===== config.mk =====
export PLATFORM = ihp-sg13g2
export DESIGN_NAME = axi4_lite_read_regbank_flat
export DESIGN_NICKNAME = d
export VERILOG_FILES = /design/src/rtl/axi4_lite_read_regbank_if.sv /design/src/rtl/axi4_lite_read_regbank.sv /design/src/flat_wrapper.sv
export SDC_FILE = /design/constraint.sdc
export NUM_CORES = 1
export LEC_CHECK = 0
export BUFFER_PORTS_ARGS = -buffer_cell sg13g2_buf_2
export CAP_MARGIN = 10
export CORE_ASPECT_RATIO = 0.9
export CORE_UTILIZATION = 50
export DETAILED_ROUTE_END_ITERATION = 10
export PLACE_DENSITY = 0.95
export SLEW_MARGIN = 20
export SYNTH_ARGS = -nofsm -noshare
export SYNTH_HDL_FRONTEND = slang
export SYNTH_SLANG_ARGS = --single-unit

===== constraint.sdc =====
create_clock -name clk_i -period 2.1 [get_ports clk_i]
set_input_delay 0.63 -clock clk_i [delete_from_list [all_inputs] [get_ports clk_i]]
set_output_delay 0.63 -clock clk_i [all_outputs]
set_load 0.02 [all_outputs]

===== src/rtl/axi4_lite_read_regbank_if.sv =====
// AXI4-Lite read channel bundle (AR + R) between a read master and the register bank.
// No logic of its own; latency and backpressure are defined by the attached slave.
// Signal suffixes are named from the slave's point of view (_i into the bank, _o out of it).
interface axi4_lite_read_regbank_if #(
    parameter int ADDRESS_SIZE = 32,
    parameter int DATA_SIZE    = 32
);
    logic [ADDRESS_SIZE-1:0] read_address_i;
    logic                    read_address_valid_i;
    logic                    read_address_ready_o;
    logic [DATA_SIZE-1:0]    read_data_o;
    logic [1:0]              read_data_response_o;
    logic                    read_data_valid_o;
    logic                    read_data_ready_i;

    modport master (
        output read_address_i,
        output read_address_valid_i,
        output read_data_ready_i,
        input  read_address_ready_o,
        input  read_data_o,
        input  read_data_response_o,
        input  read_data_valid_o
    );

    modport slave (
        input  read_address_i,
        input  read_address_valid_i,
        input  read_data_ready_i,
        output read_address_ready_o,
        output read_data_o,
        output read_data_response_o,
        output read_data_valid_o
    );
endinterface


===== src/rtl/axi4_lite_read_regbank.sv =====
// AXI4-Lite read-only register bank: decodes AR addresses into a flat register vector.
// Latency: response valid one cycle after the AR handshake when the response FIFO is empty.
// Backpressure: 2-entry response FIFO; AR ready drops while both entries are occupied.
// Optional: define AXI4_LITE_READ_REGBANK_ERR_COUNT_EN to build the saturating SLVERR counter.
// DATA_SIZE must be 32 or 64; REG_COUNT must be at least 1.
module axi4_lite_read_regbank #(
    parameter int                    ADDRESS_SIZE = 32,
    parameter int                    DATA_SIZE    = 32,
    parameter int                    REG_COUNT    = 8,
    parameter logic [ADDRESS_SIZE-1:0] BASE_ADDRESS = '0
) (
    input  logic                           clk_i,
    input  logic                           rst_clk_ni,
    axi4_lite_read_regbank_if.slave        bus,
    input  logic [REG_COUNT*DATA_SIZE-1:0] register_data_i,
    output logic [15:0]                    error_count_o
);

    localparam int                      OFS_BITS  = (DATA_SIZE == 64) ? 3 : 2;
    localparam logic [ADDRESS_SIZE-1:0] IDX_LIMIT = ADDRESS_SIZE'(REG_COUNT);
    localparam logic [1:0]              RESP_OKAY   = 2'b00;
    localparam logic [1:0]              RESP_SLVERR = 2'b10;

    typedef struct packed {
        logic [DATA_SIZE-1:0] data;
        logic [1:0]           resp;
    } entry_t;

    typedef enum logic [1:0] {
        EMPTY = 2'd0,
        ONE   = 2'd1,
        FULL  = 2'd2
    } fifo_state_e;

    fifo_state_e             state_q, state_d;
    entry_t                  head_q, tail_q;
    entry_t                  new_entry;
    logic                    ready_q, ready_d;
    logic                    push, pop;
    logic                    load_head_new, load_tail_new, shift_tail;
    logic [ADDRESS_SIZE-1:0] offset;
    logic [ADDRESS_SIZE-1:0] reg_idx;

    assign push = bus.read_address_valid_i && ready_q;
    assign pop  = (state_q != EMPTY) && bus.read_data_ready_i;

    // Address decode; the subtraction wraps so addresses below the base land far out of range.
    always_comb begin
        offset    = bus.read_address_i - BASE_ADDRESS;
        reg_idx   = offset >> OFS_BITS;
        new_entry = '0;
        new_entry.resp = RESP_SLVERR;
        if ((offset[OFS_BITS-1:0] == '0) && (reg_idx < IDX_LIMIT)) begin
            new_entry.resp = RESP_OKAY;
            for (int k = 0; k < REG_COUNT; k++) begin
                if (reg_idx == ADDRESS_SIZE'(k)) begin
                    new_entry.data = register_data_i[k*DATA_SIZE +: DATA_SIZE];
                end
            end
        end
    end

    // FIFO occupancy register.
    always_ff @(posedge clk_i) begin
        if (!rst_clk_ni) begin
            state_q <= EMPTY;
        end else begin
            state_q <= state_d;
        end
    end

    // FIFO next state and entry load controls; head is always the oldest response.
    always_comb begin
        state_d       = state_q;
        load_head_new = 1'b0;
        load_tail_new = 1'b0;
        shift_tail    = 1'b0;
        case (state_q)
            EMPTY: begin
                if (push) begin
                    state_d       = ONE;
                    load_head_new = 1'b1;
                end
            end
            ONE: begin
                if (push && pop) begin
                    load_head_new = 1'b1;
                end else if (push) begin
                    state_d       = FULL;
                    load_tail_new = 1'b1;
                end else if (pop) begin
                    state_d = EMPTY;
                end
            end
            FULL: begin
                // AR ready is low here, so only a pop can happen.
                if (pop) begin
                    state_d    = ONE;
                    shift_tail = 1'b1;
                end
            end
            default: state_d = EMPTY;
        endcase
        ready_d = (state_d != FULL);
    end

    // Response storage and registered AR ready.
    always_ff @(posedge clk_i) begin
        if (!rst_clk_ni) begin
            head_q  <= '0;
            tail_q  <= '0;
            ready_q <= 1'b0;
        end else begin
            ready_q <= ready_d;
            if (load_head_new) begin
                head_q <= new_entry;
            end else if (shift_tail) begin
                head_q <= tail_q;
            end
            if (load_tail_new) begin
                tail_q <= new_entry;
            end
        end
    end

    assign bus.read_address_ready_o = ready_q;
    assign bus.read_data_valid_o    = (state_q != EMPTY);
    assign bus.read_data_o          = head_q.data;
    assign bus.read_data_response_o = head_q.resp;

`ifdef AXI4_LITE_READ_REGBANK_ERR_COUNT_EN
    logic [15:0] err_cnt_q, err_cnt_d;

    // Count SLVERR responses as they are handed over, sticking at all-ones.
    always_comb begin
        err_cnt_d = err_cnt_q;
        if (pop && (head_q.resp == RESP_SLVERR) && (err_cnt_q != 16'hFFFF)) begin
            err_cnt_d = err_cnt_q + 16'd1;
        end
    end

    // Error counter register.
    always_ff @(posedge clk_i) begin
        if (!rst_clk_ni) begin
            err_cnt_q <= 16'h0000;
        end else begin
            err_cnt_q <= err_cnt_d;
        end
    end

    assign error_count_o = err_cnt_q;
`else
    assign error_count_o = 16'h0000;
`endif

endmodule

===== src/flat_wrapper.sv =====
// flat-port wrapper written by rule: the top's interface ports become plain ports
module axi4_lite_read_regbank_flat 
#(
    parameter int                    ADDRESS_SIZE = 32,
    parameter int                    DATA_SIZE    = 32,
    parameter int                    REG_COUNT    = 8,
    parameter logic [ADDRESS_SIZE-1:0] BASE_ADDRESS = '0
)
  (clk_i, rst_clk_ni, register_data_i, error_count_o, bus_read_address_i, bus_read_address_valid_i, bus_read_data_ready_i, bus_read_address_ready_o, bus_read_data_o, bus_read_data_response_o, bus_read_data_valid_o);
  axi4_lite_read_regbank_if #(.ADDRESS_SIZE(ADDRESS_SIZE), .DATA_SIZE(DATA_SIZE)) bus_i ();
  input  logic clk_i;
  input  logic rst_clk_ni;
  input  logic [REG_COUNT*DATA_SIZE-1:0] register_data_i;
  output logic [15:0] error_count_o;
  input wire logic [$bits(bus_i.read_address_i)-1:0] bus_read_address_i;
  input wire logic [$bits(bus_i.read_address_valid_i)-1:0] bus_read_address_valid_i;
  input wire logic [$bits(bus_i.read_data_ready_i)-1:0] bus_read_data_ready_i;
  output wire logic [$bits(bus_i.read_address_ready_o)-1:0] bus_read_address_ready_o;
  output wire logic [$bits(bus_i.read_data_o)-1:0] bus_read_data_o;
  output wire logic [$bits(bus_i.read_data_response_o)-1:0] bus_read_data_response_o;
  output wire logic [$bits(bus_i.read_data_valid_o)-1:0] bus_read_data_valid_o;
  assign bus_i.read_address_i = bus_read_address_i;
  assign bus_i.read_address_valid_i = bus_read_address_valid_i;
  assign bus_i.read_data_ready_i = bus_read_data_ready_i;
  assign bus_read_address_ready_o = bus_i.read_address_ready_o;
  assign bus_read_data_o = bus_i.read_data_o;
  assign bus_read_data_response_o = bus_i.read_data_response_o;
  assign bus_read_data_valid_o = bus_i.read_data_valid_o;
  axi4_lite_read_regbank #(.ADDRESS_SIZE(ADDRESS_SIZE), .DATA_SIZE(DATA_SIZE), .REG_COUNT(REG_COUNT), .BASE_ADDRESS(BASE_ADDRESS)) u_core (.clk_i(clk_i), .rst_clk_ni(rst_clk_ni), .bus(bus_i), .register_data_i(register_data_i), .error_count_o(error_count_o));
endmodule

==> summary.json, run 1 <==
{
  "numClockSinks": {"value": 69},
  "place_worst_setup_slack": {"value": 0.0932, "unit": "ns"},
  "global_placer_s_final_weighted_congestion": {"value": 0.643},
  "hold_depth": {"value": 2},
  "synthesis.yosys.warnings": {"value": 1},
  "postRouteWirelength": {"value": 33800, "unit": "microns"},
  "beginning_of_the_worst_register_to_register_path": {"value": "u_core.state_q[1]"},
  "routed-wl-metal4": {"value": 2510, "unit": "microns"},
  "tap-cell-count": {"value": 0},
  "syn_area_per_cell": {"value": 16.4, "unit": "sq um"},
  "floorplan.die.height": {"value": 165, "unit": "microns"},
  "start_kind": {"value": "input pin"},
  "reg2reg_slack": {"value": 0.66, "unit": "ns"},
  "critical_path_required": {"value": 2.25, "unit": "ns"},
  "cts_root_buf": {"value": "sg13g2_buf_8"},
  "critical-path-slowest-cell": {"value": "sg13g2_buf_1"},
  "power.static_leakage": {"value": 387, "unit": "nW"},
  "stdcell_area": {"value": 13700, "unit": "sq um"},
  "max_slew_margin": {"value": 0.837},
  "h_tree_levels": {"value": 4},
  "crit_path_cell_trace": {"value": "buf_2 > nor4_2 > nand4_1 > nor2_2 > nand3_1 > buf_1 > buf_1 > o21ai_1"},
  "drv_fanout": {"value": 1},
  "timing.critical_path.arrival": {"value": 1.97, "unit": "ns"},
  "netlist_instances": {"value": 570},
  "fraction_of_final_layout_cells_sized_beyond_drive_strength_1": {"value": 0.360},
  "r2r.worst_path.cells": {"value": 6},
  "hold_path_endpoint": {"value": "u_core.tail_q[2]"},
  "antenna_cells_inserted": {"value": 0},
  "fmax": {"value": 551, "unit": "MHz"},
  "hold_path.startpoint": {"value": "u_core.tail_q[2]"},
  "overall_die_area": {"value": 29500, "unit": "sq um"},
  "synth_seq_area_share": {"value": 0.362},
  "violations": {"value": "fanout limit"},
  "timing.clock.skew": {"value": 0.00437, "unit": "ns"},
  "drtAntennaViolNets": {"value": 0},
  "synthToLayoutAreaGrowth": {"value": 46.4, "unit": "%"},
  "io_buffers": {"value": 326},
  "report.final.hold_viol_count": {"value": 0},
  "timing.max_cap.violations": {"value": 0},
  "timing_worst_setup_path_type": {"value": "input pin to flip-flop"},
  "route.detailed.wl_per_inst": {"value": 33.2, "unit": "microns"},
  "tritoncts": {"value": "built"},
  "post_drt_via_cell_ratio": {"value": 6.18},
  "clkLatencyLatePin": {"value": 0.29, "unit": "ns"},
  "die_w": {"value": 179, "unit": "microns"},
  "track_usage": {"value": 0.151},
  "setup_viol": {"value": 0},
  "largest_net_degree_at_the_start_of_global_routing": {"value": 17},
  "grt_remaining_overflow": {"value": 0},
  "crit_path_end_kind": {"value": "flip-flop"},
  "timing.critical_path.fanout_max": {"value": 8},
  "max_stage_delay": {"value": 0.23, "unit": "ns"},
  "numPlacedInstances": {"value": 990},
  "max_slew.worst_pin.slew": {"value": 0.409, "unit": "ns"},
  "power": {"value": 4.04, "unit": "mW"},
  "finalWorstPathRequiredPeriod": {"value": 1.82, "unit": "ns"},
  "timing.rr.end": {"value": "u_core.bus.read_data_o[6]"},
  "netlist_area": {"value": 9340, "unit": "sq um"},
  "final_critical_path_setup_slack": {"value": 0.285, "unit": "ns"},
  "route.vias.total": {"value": 6290},
  "floorplan.initialDensity": {"value": 0.522},
  "worst_hold_slack": {"value": 0.287, "unit": "ns"},
  "cts_max_path_buffers": {"value": 2},
  "number_of_antenna_violations_at_the_first_check_in_global_routing": {"value": 0},
  "timing.setup.tns": {"value": 0, "unit": "ns"},
  "vdd.ir_drop.worst": {"value": 8.27, "unit": "mV"},
  "postCtsSetupRepairBufs": {"value": 0},
  "cts_hold_buffers": {"value": 0},
  "layout.nets": {"value": 1301},
  "metal2_length": {"value": 16700, "unit": "microns"},
  "cts_inserted_buffers": {"value": 17},
  "rsz0062_at_grt": {"value": "false"},
  "timing.hold.worst.class": {"value": "flip-flop to flip-flop"},
  "ios": {"value": 344},
  "min_period_over_period": {"value": 0.864},
  "clkTransAtPathRegs": {"value": 0.03, "unit": "ns"},
  "core_region_area": {"value": 17900, "unit": "sq um"},
  "finalCoreUtilization": {"value": 0.764},
  "final_max_slew_viol_count": {"value": 0},
  "synth.lib_cells_used.distinct": {"value": 28},
  "placementRows": {"value": 33},
  "crit_top_cell": {"value": "sg13g2_buf_1"},
  "place_area": {"value": 12900, "unit": "sq um"},
  "detailed_place_hpwl": {"value": 27300, "unit": "microns"},
  "wire_length_of_the_first_global_routing_pass": {"value": 48800, "unit": "microns"},
  "status": {"value": "complete, but fails checks"},
  "metal3_wirelength": {"value": 14600, "unit": "microns"},
  "route.detailed.drc": {"value": 0},
  "drt_pre_antenna_iters": {"value": 5},
  "ys_ff_latch": {"value": 69},
  "power.density": {"value": 295, "unit": "nW/um^2"},
  "grt_pass1_vias": {"value": 6304},
  "resized_cells_post_cts": {"value": 0},
  "finished_layout_cells": {"value": 1018},
  "drt_first_iter_violations": {"value": 515}
}
area by class of cell:
cell class              count  area [sq um]
clock inverters            11          59.9
multi-input cells         416          5180
flip-flops and latches     69          3380
repair buffers            402          3590
inverters                  17          92.5
clock buffers              17           749
fillers                   720          4230
tie cells                  86           624
routing by layer:
layer,vias up,GRT usage,share of wire
Metal1,2969,-,-
Metal2,2928,0.378,0.49
Metal3,389,0.231,0.43
Metal4,4,0.0111,0.074
Metal5,-,0,0.00071
cells in the mapped netlist:
master,instances,share of area
sg13g2_a21oi_1,37,0.036
sg13g2_a221oi_1,42,0.065
sg13g2_a22oi_1,24,0.028
sg13g2_and2_1,10,0.0097
sg13g2_buf_1,35,0.027
sg13g2_buf_2,14,0.014
sg13g2_buf_4,12,0.019
sg13g2_buf_8,5,0.013
sg13g2_dfrbpq_1,69,0.36
sg13g2_inv_1,17,0.0099
sg13g2_mux2_1,72,0.14
sg13g2_mux4_1,20,0.082
sg13g2_nand2_1,94,0.073
sg13g2_nand2b_1,6,0.0058
sg13g2_nand3_1,4,0.0039
sg13g2_nand4_1,2,0.0023
sg13g2_nor2_1,18,0.014
sg13g2_nor2_2,3,0.0035
sg13g2_nor2b_1,8,0.0078
sg13g2_nor3_1,5,0.0049
sg13g2_nor3_2,3,0.0052
sg13g2_nor4_1,1,0.0012
sg13g2_nor4_2,5,0.012
sg13g2_o21ai_1,60,0.058
sg13g2_or2_1,1,0.00097
sg13g2_tiehi,1,0.00078
sg13g2_tielo,1,0.00078
sg13g2_xnor2_1,1,0.0016
layout by cell type, fill, tap and decap left out:
master	n
sg13g2_tielo	17
sg13g2_nor2b_1	8
sg13g2_buf_1	64
sg13g2_inv_1	28
sg13g2_nor2_1	18
sg13g2_buf_4	2
sg13g2_a21oi_1	37
sg13g2_dfrbpq_1	69
sg13g2_buf_2	333
sg13g2_mux4_1	20
sg13g2_tiehi	69
sg13g2_xnor2_1	1
sg13g2_a221oi_1	42
sg13g2_nand3_1	4
sg13g2_mux2_1	72
sg13g2_nor4_1	1
sg13g2_buf_16	16
sg13g2_nand2b_1	6
sg13g2_nor3_1	5
sg13g2_buf_8	4
sg13g2_nand2_1	94
sg13g2_nor3_2	3
sg13g2_or2_1	1
sg13g2_and2_1	10
sg13g2_nor2_2	3
sg13g2_o21ai_1	60
sg13g2_a22oi_1	24
sg13g2_nand4_1	2
sg13g2_nor4_2	5
worst max-delay path: cells and delay by family:
| family | cells | cell delay [ns] |
|---|---|---|
| simple gates | 4 | 0.70 |
| buf+inv | 3 | 0.49 |
| compound gates | 1 | 0.15 |
report_power, final:
group          switching, mW  internal (mW)
Clock                  0.473           1.15
Sequential           0.00625           1.80
Combinational          0.296          0.312
Total                  0.776           3.26
how the worst max path moves through the flow:
| stage | from | endpoint | slack, ns | depth (start not counted) |
|---|---|---|---|---|
| 2_1_floorplan | bus_read_address_i[3] | u_core.bus.read_data_o[26] | 0.59 | 7 |
| 3_3_place_gp | bus_read_address_i[5] | u_core.tail_q[29] | 0.24 | 8 |
| 3_5_place_dp | bus_read_address_i[14] | u_core.bus.read_data_o[19] | 0.09 | 7 |
| 4_1_cts | bus_read_address_i[14] | u_core.tail_q[11] | 0.28 | 8 |
| 5_1_grt | bus_read_address_i[14] | u_core.tail_q[11] | 0.19 | 8 |
| 6_report | bus_read_address_i[14] | u_core.tail_q[24] | 0.28 | 8 |
logic make-up after synthesis:
kind of cell | share of synthesized area
AOI/OAI and AO/OA | 0.187
and+or+nand+nor | 0.144
buffers and inverters | 0.0820
xor gates and xnor gates | 0.00155
DFF | 0.362
other | 0.00155
muxes | 0.222
sequential cells by signal (all words and copies together) (netlist names):
register                         count
u_core.bus.read_data_o              32
u_core.tail_q                       33
u_core.bus.read_address_ready_o      1
u_core.bus.read_data_response_o      1
u_core.state_q                       2
(Power assumes the default switching activity.)
==> run 2, diff against run 1 <==
- BUFFER_PORTS_ARGS: -buffer_cell sg13g2_buf_2 -> default
- CORE_UTILIZATION: 50 -> 59
- DONT_BUFFER_PORTS: default -> 1
- MAX_ROUTING_LAYER: default -> Metal4
- PLACE_DENSITY: 0.95 -> 0.86
==> summary.json, run 2 (synthesis gave the netlist of run 1 again) <==
{
  "grt_pass1_vias": {"value": 4722, "change": "was 6,304"},
  "ios": {"value": 344, "change": "unchanged"},
  "h_tree_levels": {"value": 4, "change": "unchanged"},
  "nFillCells": {"value": 738, "change": "was 720"},
  "power.static_leakage": {"value": 398, "unit": "nW", "change": "was 387 nW"},
  "timing.clock.skew": {"value": 0.00587, "unit": "ns", "change": "was 0.00437 ns"},
  "core_region_area": {"value": 15500, "unit": "sq um", "change": "was 17,900 sq um"},
  "cts_root_buf": {"value": "sg13g2_buf_4", "change": "was sg13g2_buf_8"},
  "route.detailed.drc": {"value": 0, "change": "unchanged"},
  "max_stage_delay": {"value": 0.30, "unit": "ns", "change": "was 0.23 ns"},
  "final_max_slew_viol_count": {"value": 0, "change": "unchanged"},
  "layout.nets": {"value": 936, "change": "was 1,301"},
  "postCtsSetupRepairBufs": {"value": 0, "change": "unchanged"},
  "critical_path.top_delay_family": {"value": "simple AND/OR/NAND/NOR gates", "change": "unchanged"},
  "regMostFlops": {"value": "u_core.tail_q", "change": "unchanged"},
  "finalWorstPathRequiredPeriod": {"value": 1.58, "unit": "ns", "change": "was 1.82 ns"},
  "track_usage": {"value": 0.179, "change": "was 0.151"},
  "max_slew_margin": {"value": 0.852, "change": "was 0.837"},
  "critical-path-slowest-cell": {"value": "sg13g2_nand3_1", "change": "was sg13g2_buf_1"},
  "overall_die_area": {"value": 25900, "unit": "sq um", "change": "was 29,500 sq um"},
  "cts_hold_buffers": {"value": 0, "change": "unchanged"},
  "critical_path_required": {"value": 2.29, "unit": "ns", "change": "was 2.25 ns"},
  "violations": {"value": "fanout limit", "change": "unchanged"},
  "numClockSinks": {"value": 69, "change": "unchanged"},
  "hold_depth": {"value": 2, "change": "unchanged"},
  "seqCellArea": {"value": 3380, "unit": "sq um", "change": "unchanged"},
  "cts_max_path_buffers": {"value": 2, "change": "unchanged"},
  "drt_pre_antenna_iters": {"value": 5, "change": "unchanged"},
  "resized_cells_post_cts": {"value": 0, "change": "unchanged"},
  "clkLatencyLatePin": {"value": 0.33, "unit": "ns", "change": "was 0.29 ns"},
  "timing.critical_path.fanout_max": {"value": 8, "change": "unchanged"},
  "power.density": {"value": 309, "unit": "nW/um^2", "change": "was 295 nW/um^2"},
  "fmax": {"value": 633, "unit": "MHz", "change": "was 551 MHz"},
  "timing.setup.tns": {"value": 0, "unit": "ns", "change": "unchanged"},
  "timing_worst_setup_path_type": {"value": "input pin to flip-flop", "change": "unchanged"},
  "stdcell_area": {"value": 10000, "unit": "sq um", "change": "was 13,700 sq um"},
  "placementRows": {"value": 31, "change": "was 33"},
  "status": {"value": "complete, but fails checks", "change": "unchanged"},
  "number_of_antenna_violations_at_the_first_check_in_global_routing": {"value": 0, "change": "unchanged"},
  "io_buffers": {"value": 0, "change": "was 326"},
  "vdd.ir_drop.worst": {"value": 12.9, "unit": "mV", "change": "was 8.27 mV"},
  "postRouteWirelength": {"value": 25400, "unit": "microns", "change": "was 33,800 microns"},
  "tritoncts": {"value": "built", "change": "unchanged"},
  "floorplan.die.height": {"value": 154, "unit": "microns", "change": "was 165 microns"},
  "max_slew.worst_pin.slew": {"value": 0.372, "unit": "ns", "change": "was 0.409 ns"},
  "place_area": {"value": 9550, "unit": "sq um", "change": "was 12,900 sq um"},
  "worst_setup_path_startpoint": {"value": "bus_read_address_i[25]", "change": "was bus_read_address_i[14]"},
  "largest_register_ffs": {"value": 33, "change": "unchanged"},
  "timing.hold.worst.class": {"value": "flip-flop to flip-flop", "change": "unchanged"},
  "grt_remaining_overflow": {"value": 0, "change": "unchanged"},
  "timing.critical_path.arrival": {"value": 1.77, "unit": "ns", "change": "was 1.97 ns"},
  "drtAntennaViolNets": {"value": 0, "change": "unchanged"},
  "path_depth": {"value": 6, "change": "was 8"},
  "tap-cell-count": {"value": 0, "change": "unchanged"},
  "min_period_over_period": {"value": 0.752, "change": "was 0.864"},
  "rsz0062_at_grt": {"value": "false", "change": "unchanged"},
  "crit_path_cell_trace": {"value": "nor4_1 > nand4_1 > nor2_2 > nand3_1 > buf_1 > o21ai_1", "change": "was buf_2 > nor4_2 > nand4_1 > nor2_2 > nand3_1 > buf_1 > buf_1 > o21ai_1"},
  "largest_net_degree_at_the_start_of_global_routing": {"value": 74, "change": "was 17"},
  "post_drt_via_cell_ratio": {"value": 7.13, "change": "was 6.18"},
  "timing.max_cap.violations": {"value": 0, "change": "unchanged"},
  "wire_length_of_the_first_global_routing_pass": {"value": 36300, "unit": "microns", "change": "was 48,800 microns"},
  "route.detailed.wl_per_inst": {"value": 38.9, "unit": "microns", "change": "was 33.2 microns"},
  "floorplan.initialDensity": {"value": 0.604, "change": "was 0.522"},
  "multiInputGateArea": {"value": 5180, "unit": "sq um", "change": "unchanged"},
  "synthToLayoutAreaGrowth": {"value": 7.09, "unit": "%", "change": "was 46.4%"},
  "fraction_of_final_layout_cells_sized_beyond_drive_strength_1": {"value": 0.0475, "change": "was 0.360"},
  "global_placer_s_final_weighted_congestion": {"value": 0.981, "change": "was 0.643"},
  "drv_fanout": {"value": 1, "change": "unchanged"},
  "cts_inserted_buffers": {"value": 17, "change": "unchanged"},
  "cp.buffers_inverters": {"value": 1, "change": "was 3"},
  "antenna_cells_inserted": {"value": 0, "change": "unchanged"},
  "r2r.worst_path.cells": {"value": 5, "change": "was 6"},
  "finalCoreUtilization": {"value": 0.647, "change": "was 0.764"},
  "hold_path.startpoint": {"value": "u_core.tail_q[5]", "change": "was u_core.tail_q[2]"},
  "mostFrequentLayoutCell": {"value": "sg13g2_nand2_1", "change": "was sg13g2_buf_2"},
  "top_library_cells_by_usage_in_the_layout_fill_and_taps_aside": {"value": "94 x sg13g2_nand2_1, 72 x sg13g2_mux2_1, 69 x sg13g2_dfrbpq_1, 69 x sg13g2_tiehi, 60 x sg13g2_o21ai_1", "change": "was 333 x sg13g2_buf_2, 94 x sg13g2_nand2_1, 72 x sg13g2_mux2_1"},
  "start_kind": {"value": "input pin", "change": "unchanged"},
  "setup_viol": {"value": 0, "change": "unchanged"},
  "clkTransAtPathRegs": {"value": 0.03, "unit": "ns", "change": "about the same"},
  "route.vias.total": {"value": 4654, "change": "was 6,290"},
  "drt_first_iter_violations": {"value": 382, "change": "was 515"},
  "beginning_of_the_worst_register_to_register_path": {"value": "u_core.bus.read_address_ready_o", "change": "was u_core.state_q[1]"},
  "die_w": {"value": 168, "unit": "microns", "change": "was 179 microns"},
  "detailed_place_hpwl": {"value": 21800, "unit": "microns", "change": "was 27,300 microns"},
  "report.final.hold_viol_count": {"value": 0, "change": "unchanged"},
  "crit_path_end_kind": {"value": "flip-flop", "change": "unchanged"}
}
-- run 2: where the power goes --
part | switching [mW] | total, mW | internal [mW]
clock | 0.368 | 0.957 | 0.589
combinational | 0.172 | 0.326 | 0.154
sequential | 0.0153 | 1.81 | 1.80
-- run 2: final timing paths --
kind,endpoint,slack [ns]
setup / recovery,u_core.bus.read_data_o[24],0.52
setup reg to reg,u_core.bus.read_data_o[24],0.68
hold / removal,u_core.tail_q[5],0.29
hold reg to reg,u_core.tail_q[5],0.29
-- run 2: per-layer routing --
layer	vias to the layer above	routed length (microns)	GRT usage
Metal1	2223	-	-
Metal3	194	12200	0.216
Metal2	2237	12300	0.309
Metal5	-	0	-
Metal4	0	950	0
-- run 2: final cells by class --
type                            count  area share
Multi-Input combinational cell    416       0.518
Sequential cell                    69       0.338
Tie cell                           86      0.0624
Clock buffer                       17      0.0392
Timing Repair Buffer               37      0.0274
Inverter                           17     0.00925
Clock inverter                     11     0.00599
-- run 2: per-stage QoR --
step | instances | hold WS, ns | power, mW | setup slack, ns
after global routing | 653 | 0.299 | 3.19 | 0.430
after global placement | 625 | 0.271 | 2.14 | 0.285
after CTS | 653 | 0.286 | 3.10 | 0.552
after detailed placement | 625 | 0.277 | 2.15 | 0.202
after floorplan | 654 | 0.262 | 2.13 | 0.589
final | 653 | 0.289 | 3.09 | 0.521
-- run 2: worst register-to-register path: cells and delay by family, from the launching register on --
kind	cells	stage delay, ns
buf+inv	1	0.21
simple gates	3	0.70
compound gates	1	0.14
flops	1	0.24
==> run 3, diff against run 2 <==
- CORE_UTILIZATION: 59 -> 58
- PLACE_DENSITY: 0.86 -> 0.87
- clock period: 2.1 -> 1.33 ns (I/O delays scaled with it)
==> summary.json, run 3 (synthesis gave the netlist of run 1 again) <==
{
  "timing.critical_path.fanout_max": {"value": 8, "change": "unchanged"},
  "crit_path_end_kind": {"value": "flip-flop", "change": "unchanged"},
  "route.vias.total": {"value": 4757, "change": "was 4,654"},
  "timing.hold.worst.class": {"value": "input pin to flip-flop", "change": "was flip-flop to flip-flop"},
  "timing.max_cap.violations": {"value": 0, "change": "unchanged"},
  "nFillCells": {"value": 758, "change": "was 738"},
  "global_placer_s_final_weighted_congestion": {"value": 1.00, "change": "was 0.981"},
  "hold_path_endpoint": {"value": "u_core.state_q[0]", "change": "was u_core.tail_q[5]"},
  "fmax": {"value": 829, "unit": "MHz"},
  "postRouteWirelength": {"value": 26400, "unit": "microns", "change": "was 25,400 microns"},
  "finalCoreUtilization": {"value": 0.660, "change": "was 0.647"},
  "detailed_place_hpwl": {"value": 22600, "unit": "microns", "change": "was 21,800 microns"},
  "violations": {"value": "fanout limit", "change": "unchanged"},
  "power.static_leakage": {"value": 391, "unit": "nW", "change": "was 398 nW"},
  "postCtsSetupRepairBufs": {"value": 0, "change": "unchanged"},
  "fraction_of_final_layout_cells_sized_beyond_drive_strength_1": {"value": 0.0804, "change": "was 0.0475"},
  "metal3_wirelength": {"value": 12500, "unit": "microns", "change": "was 12,200 microns"},
  "route.detailed.drc": {"value": 0, "change": "unchanged"},
  "ios": {"value": 344, "change": "unchanged"},
  "max_slew.worst_pin.slew": {"value": 0.301, "unit": "ns", "change": "was 0.372 ns"},
  "grt_pass1_vias": {"value": 4728, "change": "was 4,722"},
  "io_buffers": {"value": 0, "change": "unchanged"},
  "mostFrequentLayoutCell": {"value": "sg13g2_nand2_1", "change": "unchanged"},
  "min_period_over_period": {"value": 0.907},
  "finalWorstPathRequiredPeriod": {"value": 1.21, "unit": "ns"},
  "critical-path-slowest-cell": {"value": "sg13g2_dfrbpq_1", "change": "was sg13g2_nand3_1"},
  "crit_path_cell_trace": {"value": "nor2b_1 > nand2_2 > buf_2 > mux2_1 > nand2_1 > o21ai_1", "change": "was nor4_1 > nand4_1 > nor2_2 > nand3_1 > buf_1 > o21ai_1"},
  "timing.clock.skew": {"value": 0.00225, "unit": "ns", "change": "was 0.00587 ns"},
  "wire_length_of_the_first_global_routing_pass": {"value": 37500, "unit": "microns", "change": "was 36,300 microns"},
  "max_slew_margin": {"value": 0.880, "change": "was 0.852"},
  "hold_depth": {"value": 1, "change": "was 2"},
  "cts_inserted_buffers": {"value": 17, "change": "unchanged"},
  "core_region_area": {"value": 15600, "unit": "sq um", "change": "was 15,500 sq um"},
  "largest_net_degree_at_the_start_of_global_routing": {"value": 74, "change": "unchanged"},
  "drv_fanout": {"value": 1, "change": "unchanged"},
  "r2r.worst_path.cells": {"value": 6, "change": "was 5"},
  "stdcell_area": {"value": 10300, "unit": "sq um", "change": "was 10,000 sq um"},
  "timing_worst_setup_path_type": {"value": "flip-flop to flip-flop", "change": "was input pin to flip-flop"},
  "setup_viol": {"value": 0, "change": "unchanged"},
  "timing.critical_path.arrival": {"value": 1.40, "unit": "ns", "change": "was 1.77 ns"},
  "cts_max_path_buffers": {"value": 2, "change": "unchanged"},
  "overall_die_area": {"value": 26200, "unit": "sq um", "change": "was 25,900 sq um"},
  "regMostFlops": {"value": "u_core.tail_q", "change": "unchanged"},
  "place_area": {"value": 9860, "unit": "sq um", "change": "was 9550 sq um"},
  "beginning_of_the_worst_register_to_register_path": {"value": "u_core.state_q[1]", "change": "was u_core.bus.read_address_ready_o"},
  "largest_register_ffs": {"value": 33, "change": "unchanged"},
  "floorplan.initialDensity": {"value": 0.597, "change": "was 0.604"},
  "tap-cell-count": {"value": 0, "change": "unchanged"},
  "h_tree_levels": {"value": 4, "change": "unchanged"},
  "route.detailed.wl_per_inst": {"value": 39.3, "unit": "microns", "change": "was 38.9 microns"},
  "post_drt_via_cell_ratio": {"value": 7.08, "change": "was 7.13"},
  "layout.nets": {"value": 955, "change": "was 936"},
  "resized_cells_post_cts": {"value": 0, "change": "unchanged"},
  "top_library_cells_by_usage_in_the_layout_fill_and_taps_aside": {"value": "93 x sg13g2_nand2_1, 72 x sg13g2_mux2_1, 69 x sg13g2_dfrbpq_1, 69 x sg13g2_tiehi, 60 x sg13g2_o21ai_1", "change": "was 94 x sg13g2_nand2_1, 72 x sg13g2_mux2_1, 69 x sg13g2_dfrbpq_1, 69 x sg13g2_tiehi, 60 x sg13g2_o21ai_1"},
  "reg2reg_slack": {"value": 0.12, "unit": "ns", "change": "was 0.68 ns"},
  "cts_hold_buffers": {"value": 0, "change": "unchanged"},
  "cts_root_buf": {"value": "sg13g2_buf_4", "change": "unchanged"},
  "max_stage_delay": {"value": 0.24, "unit": "ns", "change": "was 0.30 ns"},
  "drtAntennaViolNets": {"value": 0, "change": "unchanged"},
  "drt_pre_antenna_iters": {"value": 4, "change": "was 5"},
  "routed-wl-metal4": {"value": 1310, "unit": "microns", "change": "was 950 microns"},
  "critical_path_required": {"value": 1.52, "unit": "ns", "change": "was 2.29 ns"},
  "number_of_antenna_violations_at_the_first_check_in_global_routing": {"value": 0, "change": "unchanged"},
  "placementRows": {"value": 31, "change": "unchanged"},
  "metal2_length": {"value": 12600, "unit": "microns", "change": "was 12,300 microns"},
  "clkLatencyLatePin": {"value": 0.33, "unit": "ns", "change": "about the same"},
  "die_w": {"value": 169, "unit": "microns", "change": "was 168 microns"},
  "drt_first_iter_violations": {"value": 355, "change": "was 382"},
  "synthToLayoutAreaGrowth": {"value": 10.5, "unit": "%", "change": "was 7.09%"},
  "track_usage": {"value": 0.182, "change": "was 0.179"},
  "antenna_cells_inserted": {"value": 0, "change": "unchanged"},
  "final_max_slew_viol_count": {"value": 0, "change": "unchanged"},
  "rsz0062_at_grt": {"value": "false", "change": "unchanged"},
  "report.final.hold_viol_count": {"value": 0, "change": "unchanged"},
  "timing.rr.end": {"value": "u_core.bus.read_data_o[29]", "change": "was u_core.bus.read_data_o[24]"},
  "start_kind": {"value": "flip-flop", "change": "was input pin"},
  "status": {"value": "complete, but fails checks", "change": "unchanged"},
  "tritoncts": {"value": "built", "change": "unchanged"},
  "vdd.ir_drop.worst": {"value": 8.99, "unit": "mV", "change": "was 12.9 mV"},
  "clkTransAtPathRegs": {"value": 0.03, "unit": "ns", "change": "about the same"},
  "power.density": {"value": 475, "unit": "nW/um^2", "change": "was 309 nW/um^2"},
  "floorplan.die.height": {"value": 155, "unit": "microns", "change": "was 154 microns"},
  "numClockSinks": {"value": 69, "change": "unchanged"},
  "grt_remaining_overflow": {"value": 0, "change": "unchanged"},
  "hold_path.startpoint": {"value": "rst_clk_ni", "change": "was u_core.tail_q[5]"}
}
## run 3: changes by cell type in the layout (fill, tap and decap cells not counted), sizes merged
cell	previous run	this run
buf	54	73
## run 3: stage by stage
step | hold slack (ns) | std cells | power [mW] | TNS [ns] | setup WS [ns]
final | 0.154 | 672 | 4.91 | 0 | 0.124
after global routing | 0.126 | 672 | 5.06 | 0 | 0.0217
after CTS | 0.142 | 672 | 4.92 | 0 | 0.0267
after detailed placement | 0.277 | 644 | 3.41 | -3.17 | -0.121
after global placement | 0.271 | 644 | 3.40 | -1.83 | -0.0406
after floorplan | 0.262 | 654 | 3.37 | 0 | 0.0500
## run 3: worst max-delay path by stage
stage	start	to	slack, ns	depth (start not counted)
4_1_cts	u_core.state_q[1]	u_core.bus.read_data_o[29]	0.03	6
5_1_grt	u_core.state_q[1]	u_core.bus.read_data_o[29]	0.02	6
6_report	u_core.state_q[1]	u_core.bus.read_data_o[29]	0.12	6
3_5_place_dp	bus_read_address_i[26]	u_core.bus.read_data_o[8]	-0.12	7
2_1_floorplan	bus_read_address_i[3]	u_core.bus.read_data_o[26]	0.05	7
3_3_place_gp	bus_read_address_i[10]	u_core.bus.read_data_o[11]	-0.04	7
## run 3: per-layer routing
metal / track usage / vias to the layer above / share of wire
Metal1: - / 2276 / -
Metal2: 0.317 / 2268 / 0.48
Metal3: 0.215 / 213 / 0.47
Metal4: 0.00299 / 0 / 0.050
Metal5: - / - / 0
## run 3: worst max-delay path, delay by kind of cell, from the launching register on
family	cells	cell delay [ns]
and+or+nand+nor	3	0.42
AOI/OAI and AO/OA	1	0.05
DFF	1	0.24
buffers and inverters	1	0.19
muxes	1	0.17
## run 3: power breakdown
group / switching [mW] / internal [mW]
clock network: 0.578 / 0.930
logic: 0.277 / 0.263
registers: 0.0245 / 2.84
## run 3: final cells by class
class                   count  area [sq um]  share of cell area
clock buffers              17           392              0.0380
multi-input cells         416          5180               0.502
repair buffers             56           591              0.0573
flip-flops and latches     69          3380               0.327
clock inverters            11          59.9             0.00580
tie cells                  86           624              0.0605
inverters                  17          92.5             0.00896
